[src/rtl/sr_latch_controller_if.sv]
// Request handshake bundle for sr_latch_controller: per-requester valid/target
// from the requesters (master) and the one-hot grant back from the controller (slave).
interface sr_latch_controller_if #(
  parameter int NUM_REQ = 2
);
  logic [NUM_REQ-1:0] req_valid;
  logic [NUM_REQ-1:0] req_set;
  logic [NUM_REQ-1:0] req_ready;

  modport master (output req_valid, output req_set, input req_ready);
  modport slave  (input req_valid, input req_set, output req_ready);
endinterface

[src/rtl/sr_latch_controller.sv]
// Round-robin sequencer sharing one SR latch: drives a registered s/r pulse, a settle gap
// and, with LIBSV_SR_LATCH_CTRL_CHECK_EN defined, a readback check of q/q_n.
module sr_latch_controller #(
  parameter int  NUM_REQ      = 2,
  parameter int  PULSE_CYCLES = 2,
  parameter int  GAP_CYCLES   = 1,
  localparam int ID_W         = (NUM_REQ > 1) ? $clog2(NUM_REQ) : 1
) (
  input  logic                   clk,
  input  logic                   rst,
  sr_latch_controller_if.slave   req,
  output logic                   s,
  output logic                   r,
  input  logic                   q,
  input  logic                   q_n,
  output logic                   busy,
  output logic [ID_W-1:0]        grant_id,
  output logic                   done,
  output logic                   err
);

  localparam int CNT_MAX = (PULSE_CYCLES > GAP_CYCLES) ? PULSE_CYCLES : GAP_CYCLES;
  localparam int CNT_W   = (CNT_MAX > 1) ? $clog2(CNT_MAX) : 1;

  typedef enum logic [1:0] {
    IDLE  = 2'd0,
    PULSE = 2'd1,
    GAP   = 2'd2
`ifdef LIBSV_SR_LATCH_CTRL_CHECK_EN
    ,CHECK = 2'd3
`endif
  } state_t;

  state_t             state, state_d;
  logic [CNT_W-1:0]   cnt, cnt_d;
  logic [ID_W-1:0]    ptr, ptr_d;
  logic [ID_W-1:0]    grant_d;
  logic               target, target_d;
  logic               s_d, r_d, done_d, err_d;
  logic               mismatch;

  // Arbitration: lowest valid index at or above ptr, otherwise lowest valid overall.
  logic [NUM_REQ-1:0] ptr_mask, upper, pick_vec;
  logic [ID_W-1:0]    win;
  logic               found;

  always_comb begin
    ptr_mask = '0;
    win      = '0;
    for (int i = 0; i < NUM_REQ; i++) ptr_mask[i] = (i >= int'(ptr));
    upper    = req.req_valid & ptr_mask;
    pick_vec = (|upper) ? upper : req.req_valid;
    found    = |req.req_valid;
    for (int i = NUM_REQ - 1; i >= 0; i--) begin
      if (pick_vec[i]) win = ID_W'(i);
    end
  end

  assign req.req_ready = (state == IDLE && found) ? (NUM_REQ'(1) << win) : '0;
  assign busy          = (state != IDLE);

`ifdef LIBSV_SR_LATCH_CTRL_CHECK_EN
  assign mismatch = (q != target) | (q_n != ~target);
`else
  // Readback is not used in this build.
  logic unused_readback;
  assign unused_readback = q ^ q_n;
  assign mismatch        = 1'b0;
`endif

  // NOTE: every signal driven here gets a default first, so no path can infer a latch.
  always_comb begin
    state_d  = state;
    cnt_d    = cnt;
    ptr_d    = ptr;
    grant_d  = grant_id;
    target_d = target;
    s_d      = 1'b0;
    r_d      = 1'b0;
    done_d   = 1'b0;
    err_d    = 1'b0;

    unique case (state)
      IDLE: begin
        if (found) begin
          target_d = |(req.req_set & req.req_ready);
          grant_d  = win;
          ptr_d    = (int'(win) == NUM_REQ - 1) ? '0 : win + 1'b1;
          s_d      = target_d;
          r_d      = ~target_d;
          cnt_d    = CNT_W'(PULSE_CYCLES - 1);
          state_d  = PULSE;
        end
      end
      PULSE: begin
        if (cnt == '0) begin
          if (GAP_CYCLES != 0) begin
            cnt_d   = CNT_W'(GAP_CYCLES - 1);
            state_d = GAP;
          end else begin
`ifdef LIBSV_SR_LATCH_CTRL_CHECK_EN
            state_d = CHECK;
`else
            done_d  = 1'b1;
            state_d = IDLE;
`endif
          end
        end else begin
          cnt_d = cnt - 1'b1;
          s_d   = s;
          r_d   = r;
        end
      end
      GAP: begin
        if (cnt == '0) begin
`ifdef LIBSV_SR_LATCH_CTRL_CHECK_EN
          state_d = CHECK;
`else
          done_d  = 1'b1;
          state_d = IDLE;
`endif
        end else begin
          cnt_d = cnt - 1'b1;
        end
      end
`ifdef LIBSV_SR_LATCH_CTRL_CHECK_EN
      CHECK: begin
        done_d  = 1'b1;
        err_d   = mismatch;
        state_d = IDLE;
      end
`endif
      default: state_d = IDLE;
    endcase
  end

  // NOTE: sequential state uses non-blocking assignments so every register samples pre-edge values.
  always_ff @(posedge clk) begin
    if (rst) begin
      state    <= IDLE;
      cnt      <= '0;
      ptr      <= '0;
      grant_id <= '0;
      target   <= 1'b0;
      s        <= 1'b0;
      r        <= 1'b0;
      done     <= 1'b0;
      err      <= 1'b0;
    end else begin
      state    <= state_d;
      cnt      <= cnt_d;
      ptr      <= ptr_d;
      grant_id <= grant_d;
      target   <= target_d;
      s        <= s_d;
      r        <= r_d;
      done     <= done_d;
      err      <= err_d;
    end
  end

endmodule

[src/flat_wrapper.sv]
// flat-port wrapper written by rule: the top's interface ports become plain ports
module sr_latch_controller_flat 
#(
  parameter int  NUM_REQ      = 2,
  parameter int  PULSE_CYCLES = 2,
  parameter int  GAP_CYCLES   = 1,
  localparam int ID_W         = (NUM_REQ > 1) ? $clog2(NUM_REQ) : 1
)
  (clk, rst, s, r, q, q_n, busy, grant_id, done, err, req_req_valid, req_req_set, req_req_ready);
  sr_latch_controller_if #(.NUM_REQ(NUM_REQ)) req_i ();
  input  logic clk;
  input  logic rst;
  output logic s;
  output logic r;
  input  logic q;
  input  logic q_n;
  output logic busy;
  output logic [ID_W-1:0] grant_id;
  output logic done;
  output logic err;
  input wire logic [$bits(req_i.req_valid)-1:0] req_req_valid;
  input wire logic [$bits(req_i.req_set)-1:0] req_req_set;
  output wire logic [$bits(req_i.req_ready)-1:0] req_req_ready;
  assign req_i.req_valid = req_req_valid;
  assign req_i.req_set = req_req_set;
  assign req_req_ready = req_i.req_ready;
  sr_latch_controller #(.NUM_REQ(NUM_REQ), .PULSE_CYCLES(PULSE_CYCLES), .GAP_CYCLES(GAP_CYCLES)) u_core (.clk(clk), .rst(rst), .req(req_i), .s(s), .r(r), .q(q), .q_n(q_n), .busy(busy), .grant_id(grant_id), .done(done), .err(err));
endmodule
[config.mk]
export PLATFORM = asap7
export DESIGN_NAME = sr_latch_controller_flat
export DESIGN_NICKNAME = d
export VERILOG_FILES = /design/src/rtl/sr_latch_controller_if.sv /design/src/rtl/sr_latch_controller.sv /design/src/flat_wrapper.sv
export SDC_FILE = /design/constraint.sdc
export NUM_CORES = 1
export LEC_CHECK = 0
export BUFFER_PORTS_ARGS = -buffer_cell BUFx2_ASAP7_75t_R
export CORE_AREA = 1 1 5.1 5.3
export CORNER = BC
export CTS_CLUSTER_SIZE = 30
export DETAILED_ROUTE_END_ITERATION = 7
export DIE_AREA = 0 0 6.1 6.3
export PLACE_DENSITY = 0.66
export SYNTH_ARGS = -nofsm -noshare
export SYNTH_HDL_FRONTEND = slang
export SYNTH_SLANG_ARGS = --single-unit
[constraint.sdc]
# times in ps, capacitances in fF
create_clock -name clk -period 165 [get_ports clk]
set_input_delay 8.25 -clock clk [delete_from_list [all_inputs] [get_ports clk]]
set_output_delay 8.25 -clock clk [all_outputs]
set_load 3 [all_outputs]
[asap7_excerpts/config.mk]
# Some lines of asap7/config.mk
# A value set with ?= is a default, which the design's own settings replace.
export DONT_USE_CELLS          = *x1p*_ASAP7* *xp*_ASAP7*
export DONT_USE_CELLS          += SDF* ICG*
export PLACE_DENSITY ?= 0.60
export MIN_ROUTING_LAYER       ?= M2
export MIN_CLK_ROUTING_LAYER   ?= M4
export MAX_ROUTING_LAYER       ?= M7
[asap7_excerpts/tech.lef]
# Some lines of asap7/lef/asap7_tech_1x_201209.lef
LAYER M1
  TYPE ROUTING ;
  DIRECTION VERTICAL ;
  PITCH 0.036 ;
  WIDTH 0.018 ;
END M1
LAYER M2
  TYPE ROUTING ;
  DIRECTION HORIZONTAL ;
  WIDTH 0.018 ;
  PITCH 0.045 0.036 ;
END M2
LAYER M3
  TYPE ROUTING ;
  DIRECTION VERTICAL ;
  PITCH 0.036 ;
  WIDTH 0.018 ;
END M3
LAYER M4
  TYPE ROUTING ;
  DIRECTION HORIZONTAL ;
  PITCH 0.048 ;
  WIDTH 0.024 ;
END M4
LAYER M5
  TYPE ROUTING ;
  DIRECTION VERTICAL ;
  PITCH 0.048 ;
  WIDTH 0.024 ;
END M5
LAYER M6
  TYPE ROUTING ;
  DIRECTION HORIZONTAL ;
  PITCH 0.064 ;
  WIDTH 0.032 ;
END M6
LAYER M7
  TYPE ROUTING ;
  DIRECTION VERTICAL ;
  PITCH 0.064 ;
  WIDTH 0.032 ;
  TYPE ROUTING ;
  DIRECTION VERTICAL ;
END M7
# Some lines of asap7/lef/asap7sc7p5t_28_R_1x_220121a.lef
SITE asap7sc7p5t
  CLASS CORE ;
  SIZE 0.054 BY 0.270 ;
END asap7sc7p5t
[asap7_excerpts/setRC.tcl]
# Some lines of asap7/setRC.tcl
# Resistance in kohm and capacitance in fF, per um of wire. Final timing uses extracted values instead.
set_layer_rc -layer M2 -resistance 4.62311E-02 -capacitance 1.84542E-01
set_layer_rc -layer M3 -resistance 3.63251E-02 -capacitance 1.53955E-01
set_layer_rc -layer M4 -resistance 2.03083E-02 -capacitance 1.89434E-01
set_layer_rc -layer M5 -resistance 1.93005E-02 -capacitance 1.71593E-01
set_layer_rc -layer M6 -resistance 1.18619E-02 -capacitance 1.76146E-01
set_layer_rc -layer M7 -resistance 1.25311E-02 -capacitance 1.47030E-01
set_wire_rc -signal -resistance 3.23151E-02 -capacitance 1.73323E-01
set_wire_rc -clock -resistance 5.13971E-02 -capacitance 1.44549E-01
[asap7_excerpts/cells.lib]
/* Parts of the Liberty data used for synthesis and timing (excerpt, values as in the source). It
   holds, for a selection of cell families, the type with the most instances after synthesis. Some
   cells of the worst setup path after synthesis are included. Delay tables are given for some arcs
   of that path, cut to the rows and columns near its slews and loads. Of an arc's conditions, only
   those that set its delay on the path are kept. The other tables are samples, cut to their first
   index points. All files have the units and conditions of the first. Everything else is left out.
   */
/* asap7/lib/NLDM/asap7sc7p5t_AO_RVT_FF_nldm_211120.lib.gz */
library (asap7sc7p5t_AO_RVT_FF_nldm_211120) {
  delay_model : table_lookup;
  capacitive_load_unit (1,ff);
  leakage_power_unit : "1pW";
  time_unit : "1ps";
  voltage_unit : "1V";
  nom_temperature : 0;
  nom_voltage : 0.77;
  operating_conditions (PVT_0P77V_0C) {
    process : 1;
    temperature : 0;
    voltage : 0.77;
  }
  lu_table_template (delay_template_7x7_x1) {
    variable_1 : input_net_transition;
    variable_2 : total_output_net_capacitance;
  }
  cell (AO22x2_ASAP7_75t_R) {
    area : 0.1458;
    pin (Y) {
      direction : output;
      function : "(A1 * A2) + (B1 * B2)";
      timing () {
        related_pin : "A2";
        timing_sense : positive_unate;
        timing_type : combinational;
        when : "(A1 * !B1 * B2)";
        cell_fall (delay_template_7x7_x1) {
          index_1 ("5, 10, 20");
          index_2 ("1.44, 2.88");
          values ( \
            "18.6396, 21.1547", \
            "19.7787, 22.2858", \
            "22.0403, 24.5384" \
          );
        }
      }
    }
    pin (A1) {
      direction : input;
      capacitance : 0.572704;
    }
    pin (A2) {
      direction : input;
      capacitance : 0.622443;
    }
    pin (B1) {
      direction : input;
      capacitance : 0.609381;
    }
    pin (B2) {
      direction : input;
      capacitance : 0.648766;
    }
  }
}
/* asap7/lib/NLDM/asap7sc7p5t_INVBUF_RVT_FF_nldm_220122.lib.gz */
library (asap7sc7p5t_INVBUF_RVT_FF_nldm_211120) {
  lu_table_template (delay_template_7x7_x1) {
    variable_1 : input_net_transition;
    variable_2 : total_output_net_capacitance;
  }
  cell (BUFx6f_ASAP7_75t_R) {
    area : 0.1458;
    pin (Y) {
      direction : output;
      function : "A";
      timing () {
        related_pin : "A";
        timing_sense : positive_unate;
        timing_type : combinational;
        cell_fall (delay_template_7x7_x1) {
          index_1 ("5, 10, 20, 40");
          index_2 ("2.88, 5.76, 11.52");
          values ( \
            "11.6621, 13.293, 16.0337", \
            "13.3651, 14.9841, 17.745", \
            "16.4406, 18.0847, 20.795", \
            "20.8547, 22.59, 25.426" \
          );
        }
      }
    }
    pin (A) {
      direction : input;
      capacitance : 1.33316;
    }
  }
  cell (INVx1_ASAP7_75t_R) {
    area : 0.04374;
    leakage_power () {
      value : 32.6162;
    }
    pin (Y) {
      direction : output;
      function : "!A";
    }
    pin (A) {
      direction : input;
      capacitance : 0.683716;
    }
  }
}
/* asap7/lib/NLDM/asap7sc7p5t_OA_RVT_FF_nldm_211120.lib.gz */
library (asap7sc7p5t_OA_RVT_FF_nldm_211120) {
  lu_table_template (delay_template_7x7_x1) {
    variable_1 : input_net_transition;
    variable_2 : total_output_net_capacitance;
  }
  cell (OA211x2_ASAP7_75t_R) {
    area : 0.11664;
    pin (Y) {
      direction : output;
      function : "(A1 * B * C) + (A2 * B * C)";
      timing () {
        related_pin : "A1";
        timing_sense : positive_unate;
        timing_type : combinational;
        cell_fall (delay_template_7x7_x1) {
          index_1 ("5, 10");
          index_2 ("1.44, 2.88");
          values ( \
            "22.3442, 25.1284", \
            "23.382, 26.1797" \
          );
        }
      }
      timing () {
        related_pin : "C";
        timing_sense : positive_unate;
        timing_type : combinational;
        when : "(A1 * A2 * B)";
        cell_fall (delay_template_7x7_x1) {
          index_1 ("5, 10");
          index_2 ("1.44, 2.88");
          values ( \
            "27.1437, 30.0481", \
            "28.6706, 31.5883" \
          );
        }
      }
    }
    pin (A1) {
      direction : input;
      capacitance : 0.541166;
    }
    pin (A2) {
      direction : input;
      capacitance : 0.570419;
    }
    pin (B) {
      direction : input;
      capacitance : 0.437017;
    }
    pin (C) {
      direction : input;
      capacitance : 0.447261;
    }
  }
}
/* asap7/lib/NLDM/asap7sc7p5t_SIMPLE_RVT_FF_nldm_211120.lib.gz */
library (asap7sc7p5t_SIMPLE_RVT_FF_nldm_250407) {
  lu_table_template (delay_template_7x7) {
    variable_1 : input_net_transition;
    variable_2 : total_output_net_capacitance;
  }
  cell (AND2x4_ASAP7_75t_R) {
    area : 0.1458;
    pin (Y) {
      direction : output;
      function : "(A * B)";
      timing () {
        related_pin : "A";
        timing_sense : positive_unate;
        timing_type : combinational;
        cell_fall (delay_template_7x7) {
          index_1 ("20, 40");
          index_2 ("2.88, 5.76, 11.52");
          values ( \
            "19.2737, 21.5035, 25.3264", \
            "24.3851, 26.717, 30.6194" \
          );
        }
      }
    }
    pin (A) {
      direction : input;
      capacitance : 1.12829;
    }
    pin (B) {
      direction : input;
      capacitance : 1.0873;
    }
  }
  cell (AND3x1_ASAP7_75t_R) {
    area : 0.08748;
    cell_leakage_power : 64.4823;
    leakage_power () {
      value : 64.4823;
    }
    pin (Y) {
      direction : output;
      function : "(A * B * C)";
    }
    pin (A) {
      direction : input;
      capacitance : 0.653322;
    }
    pin (B) {
      direction : input;
      capacitance : 0.612447;
    }
    pin (C) {
      direction : input;
      capacitance : 0.645417;
    }
  }
}
/* asap7/lib/NLDM/asap7sc7p5t_SEQ_RVT_FF_nldm_220123.lib */
library (asap7sc7p5t_SEQ_RVT_FF_nldm_220123) {
  lu_table_template (delay_template_7x7) {
    variable_1 : input_net_transition;
    variable_2 : total_output_net_capacitance;
  }
  power_lut_template (passive_power_template_7x1) {
    variable_1 : input_transition_time;
  }
  cell (DFFHQNx1_ASAP7_75t_R) {
    area : 0.2916;
    leakage_power () {
      value : 150.698;
    }
    pin (QN) {
      direction : output;
      function : "IQN";
      timing () {
        related_pin : "CLK";
        timing_sense : non_unate;
        timing_type : rising_edge;
        cell_fall (delay_template_7x7) {
          index_1 ("5, 10, 20");
          index_2 ("2.88, 5.76, 11.52");
          values ( \
            "41.5655, 50.4255, 65.2031", \
            "43.095, 51.954, 66.7169", \
            "45.8049, 54.6668, 69.46" \
          );
        }
      }
    }
    pin (CLK) {
      direction : input;
      capacitance : 0.52201;
      internal_power () {
        when : "(!D * !QN)";
        fall_power (passive_power_template_7x1) {
          index_1 ("5, 10, 20");
          values ( \
            "0.729938, 0.724046, 0.718802" \
          );
        }
      }
    }
    pin (D) {
      direction : input;
      capacitance : 0.62135;
    }
    ff (IQN,IQNN) {
      clocked_on : "CLK";
      next_state : "!D";
    }
  }
}
== The excerpt's cells in the synthesized netlist ==
{| class="wikitable"
|+ Instances and area
! cell type !! count !! total area (µm²)
|-
| INVx1 || 12 || 0.525
|-
| DFFHQNx1 || 8 || 2.333
|-
| AND3x1 || 4 || 0.350
|-
| OA211x2 || 3 || 0.350
|-
| AND2x4 || 1 || 0.146
|-
| AO22x2 || 1 || 0.146
|-
| BUFx6f || 1 || 0.146
|-
| types not in the excerpt (12) || 17 || 1.662
|-
| all cells || 47 || 5.657
|}

== Cell delays on the worst setup path before layout ==
Ideal clock, no wire load.

* Path kind: register -> register
* Launch clock arrival: 0.0 ps

{| class="wikitable"
|+ Arcs
! cell type !! arc !! edge in and out !! input transition (ps) !! fanout !! load capacitance (fF) !! cell delay (ps)
|-
| DFFHQNx1 || CLK->QN || rise->fall || 0.0 || 6 || 4.75 || 45.8
|-
| AND2x4 || A->Y || fall->fall || 33.5 || 5 || 3.28 || 23.0
|-
| OA211x2 || C->Y || fall->fall || 8.4 || 1 || 1.33 || 28.0
|-
| BUFx6f || A->Y || fall->fall || 11.0 || 3 || 4.24 || 14.4
|-
| AO22x2 || A2->Y || fall->fall || 7.0 || 2 || 1.65 || 19.5
|-
| OA211x2 || A1->Y || fall->fall || 8.9 || 1 || 0.62 || 21.6
|}

* Data arrival time: 152.3 ps
* Data required time: 154.9 ps
* Path slack: 2.6 ps

==> key figures <==
Setup path
  – Critical path startpoint category: register
  – Arrival @ worst endpoint: ~140 ps
  – R2R cell count: 4
  – Largest fanout of any net on the critical path: 5
  – Capture instance of the worst register-to-register path: u_core.s$_SDFFE_PP0P_
  – Worst reg2reg path startpoint: u_core.state[0]$_SDFFE_PP0P_
  – Register-to-register setup slack: 30 ps
  – Worst setup path class: register to output port
  – Sort of element at the end of the critical path: output port
  – CP required: ~160 ps

Cells and area
  – Share of post-route cells with drive strength above 1: 0.429
  – Number of antenna diodes: 0
  – Non-filler cells, final: between 90 and 100
  – Area delta synth->final: 35.3%
  – Number of filler cells placed in the layout: between 90 and 100
  – Final core utilization: 0.467
  – Nets: 73

Synth
  – Synth Cell Area: roughly 5.7 µm²
  – Number of flip-flops and latches in the synthesized netlist: 8
  – Avg Cell Area, Syn: around 0.12 µm²
  – Distinct cell type count after synthesis: 19
  – Number of warnings printed during yosys synthesis: 1
  – Synth Net Count: 55
  – Cell count after synthesis: 47
  – Fraction of the yosys area taken by sequential cells: 0.412

GRT
  – Wire length of the first global-routing pass: 168 µm
  – Maximum number of pins on one net before global-route repair: 6
  – Overall track demand over capacity in global routing: 0.0373
  – Congestion Overflow GR: 0
  – Vias in the first global route: 397

Floorplanning
  – Area of the core: about 16 µm²
  – I/O pin count: 16
  – Die width: around 6.1 µm
  – Overall die area: 38.4 µm²
  – Initial Utilization: 0.345
  – Number of placement rows: 15
  – Chip Height: approximately 6.3 µm

Timing
  – Worst slew pin tran: 31.1 ps
  – Final-report hold violation count: 0
  – Final setup fails: 0
  – Sum of negative setup slack: 0 ps
  – RSZ-0062 raised after global routing: no
  – Final-report max-slew violation count: 0
  – Hold slack: roughly 2.4 ps
  – Period utilization: 0.872
  – Setup clock skew after layout: 1.25 ps
  – Slew margin rel.: 0.903
  – Highest clock rate: just under 7000 MHz
  – Final setup margin: 21.1 ps
  – Post-layout minimum cycle time: about 140 ps

Hold path
  – End point of the most critical hold path: u_core.r$_SDFFE_PP0P_
  – Path category of the worst min-delay check: primary input to register
  – Instance count along the most critical hold path: 3
  – Launch instance of the worst min-delay path: req_req_set[0]

Clocking
  – Post-cts sizing count: 0
  – Clock tree from TritonCTS: done
  – Clock-pin transition on the worst setup and hold timing paths: 11 ps
  – CTS Buf Count: 3
  – Count of H-tree levels built during CTS: 1
  – Total number of clock tree sinks: 8
  – Cell at the root of the clock tree: BUFx2
  – Maximum clock insertion buffer count: 2
  – Number of buffers inserted for hold repair after clock tree synthesis: 1
  – Setup Fix Bufs, Post-CTS: 0
  – Clock insertion delay at the later pin of the skew report: 28 ps

Power
  – Power per cell area: 29700 mW/mm²
  – Leakage power of the design: ~4.3 nW
  – Peak supply drop: approximately 5.7 mV

Routing
  – Vias after detailed routing: 424
  – Detailed-routing iteration count for the pre-antenna-repair pass: 1
  – Via density per instance: between 4 and 5
  – Post-Route WL: 96 µm
  – Post-route DRC violation count: 0
  – Wire per inst: about 1.0 µm
  – DRC violation total after the first TritonRoute iteration: 0
  – Number of nets with antenna violations after routing: 0

Job
  – Max-cap viol count: 0

Placement
  – Post-Place Worst Slack: 24.7 ps
  – Quantity of I/O buffers inserted on ports: 12
  – Weighted congestion at the end of routability-driven global placement: 0.487
  – Cell count after placement: 89
  – Detailed placement HPWL: about 76 µm

Run status
  – Status: completed
-- layout by cell type, fill, tap and decap left out --
master	count
OAI22x1	1
AND3x1	4
INVx1	12
NOR2x1	1
OR4x1	1
TIELOx1	1
AND2x4	1
AOI21x1	1
BUFx2	16
NAND2x1	3
AO22x2	1
BUFx3	2
DFFHQNx1	8
XOR2x2	1
OA21x2	2
OA211x2	3
AND4x2	1
AO21x1	1
OR3x1	3
-- how the worst max path moves through the flow --
stage / start / end / cells after the start
CTS: u_core.state[1]$_SDFFE_PP0P_ / req_req_ready[1] / 3
floorplan: u_core.state[0]$_SDFFE_PP0P_ / u_core.s$_SDFFE_PP0P_ / 5
global placement: u_core.state[1]$_SDFFE_PP0P_ / u_core.s$_SDFFE_PP0P_ / 4
finish: u_core.state[1]$_SDFFE_PP0P_ / req_req_ready[1] / 3
detailed placement: u_core.state[0]$_SDFFE_PP0P_ / u_core.s$_SDFFE_PP0P_ / 4
global route: u_core.state[1]$_SDFFE_PP0P_ / req_req_ready[1] / 3
-- flip-flops by register name (all words and copies together), names as in the netlist --
name,count
u_core.cnt,1
u_core.state,2
u_core.done,1
u_core.ptr,1
u_core.grant_id,1
u_core.r,1
u_core.s,1
-- cell usage after synthesis --
master / number / share of area
DFFHQNx1: 8 / 0.41
AND3x1: 4 / 0.062
OA21x2: 2 / 0.036
OA211x2: 3 / 0.062
AOI21x1: 1 / 0.021
AO22x2: 1 / 0.026
OR3x1: 3 / 0.046
AND4x2: 1 / 0.021
INVx1: 12 / 0.093
AO21x1: 1 / 0.015
XOR2x2: 1 / 0.028
NAND2x1: 3 / 0.046
OR4x1: 1 / 0.018
BUFx6f: 1 / 0.026
OAI22x1: 1 / 0.026
BUFx2: 1 / 0.013
TIELOx1: 1 / 0.0077
NOR2x1: 1 / 0.015
AND2x4: 1 / 0.026
-- layer usage --
| layer | share of wire | vias up | global-route usage | wire (µm) |
|---|---|---|---|---|
| M5 | 0.052 | 0 | 0.0250 | 5 |
| M7 | 0 | - | 0 | 0 |
| M3 | 0.38 | 29 | 0.0513 | 36 |
| M6 | 0 | 0 | 0 | 0 |
| M4 | 0.18 | 10 | 0.0413 | 17 |
| M2 | 0.39 | 203 | 0.0739 | 37 |
| M1 | - | 182 | - | - |
-- critical path, cell delays in order (launching register included) --
cell	delay [ps]
DFFHQNx1	40
AND2x4	19
OA211x2	30
BUFx2	18
-- through the flow --
stage	total power, mW	instance area (µm²)
floorplan	0.162	5.66
global placement	0.180	7.36
detailed placement	0.180	7.36
CTS	0.229	7.65
global route	0.235	7.65
finish	0.227	7.65
-- layout make-up --
type / instances / area (µm²) / area share
multi-input cells: 24 / 2.54 / 0.331
flip-flops and latches: 8 / 2.33 / 0.305
repair buffers: 15 / 1.12 / 0.147
well taps: 30 / 0.875 / 0.114
inverters: 12 / 0.525 / 0.0686
clock buffers: 3 / 0.219 / 0.0286
tie cells: 1 / 0.0437 / 0.00571
-- logic make-up after synthesis --
kind of cell,Yosys count,share of synthesized area
buffers and inverters,14,0.131
AO/OA/AOI/OAI,9,0.186
AND/OR/NAND/NOR,14,0.235
flip-flops,8,0.412
other,1,0.00773
XOR/XNOR,1,0.0284
-- power by group --
part	internal (mW)	switching [mW]
registers	0.0903	0.00876
logic	0.0401	0.0395
clock network	0.0243	0.0244
No activity file was read; power rests on OpenSTA's default activity.
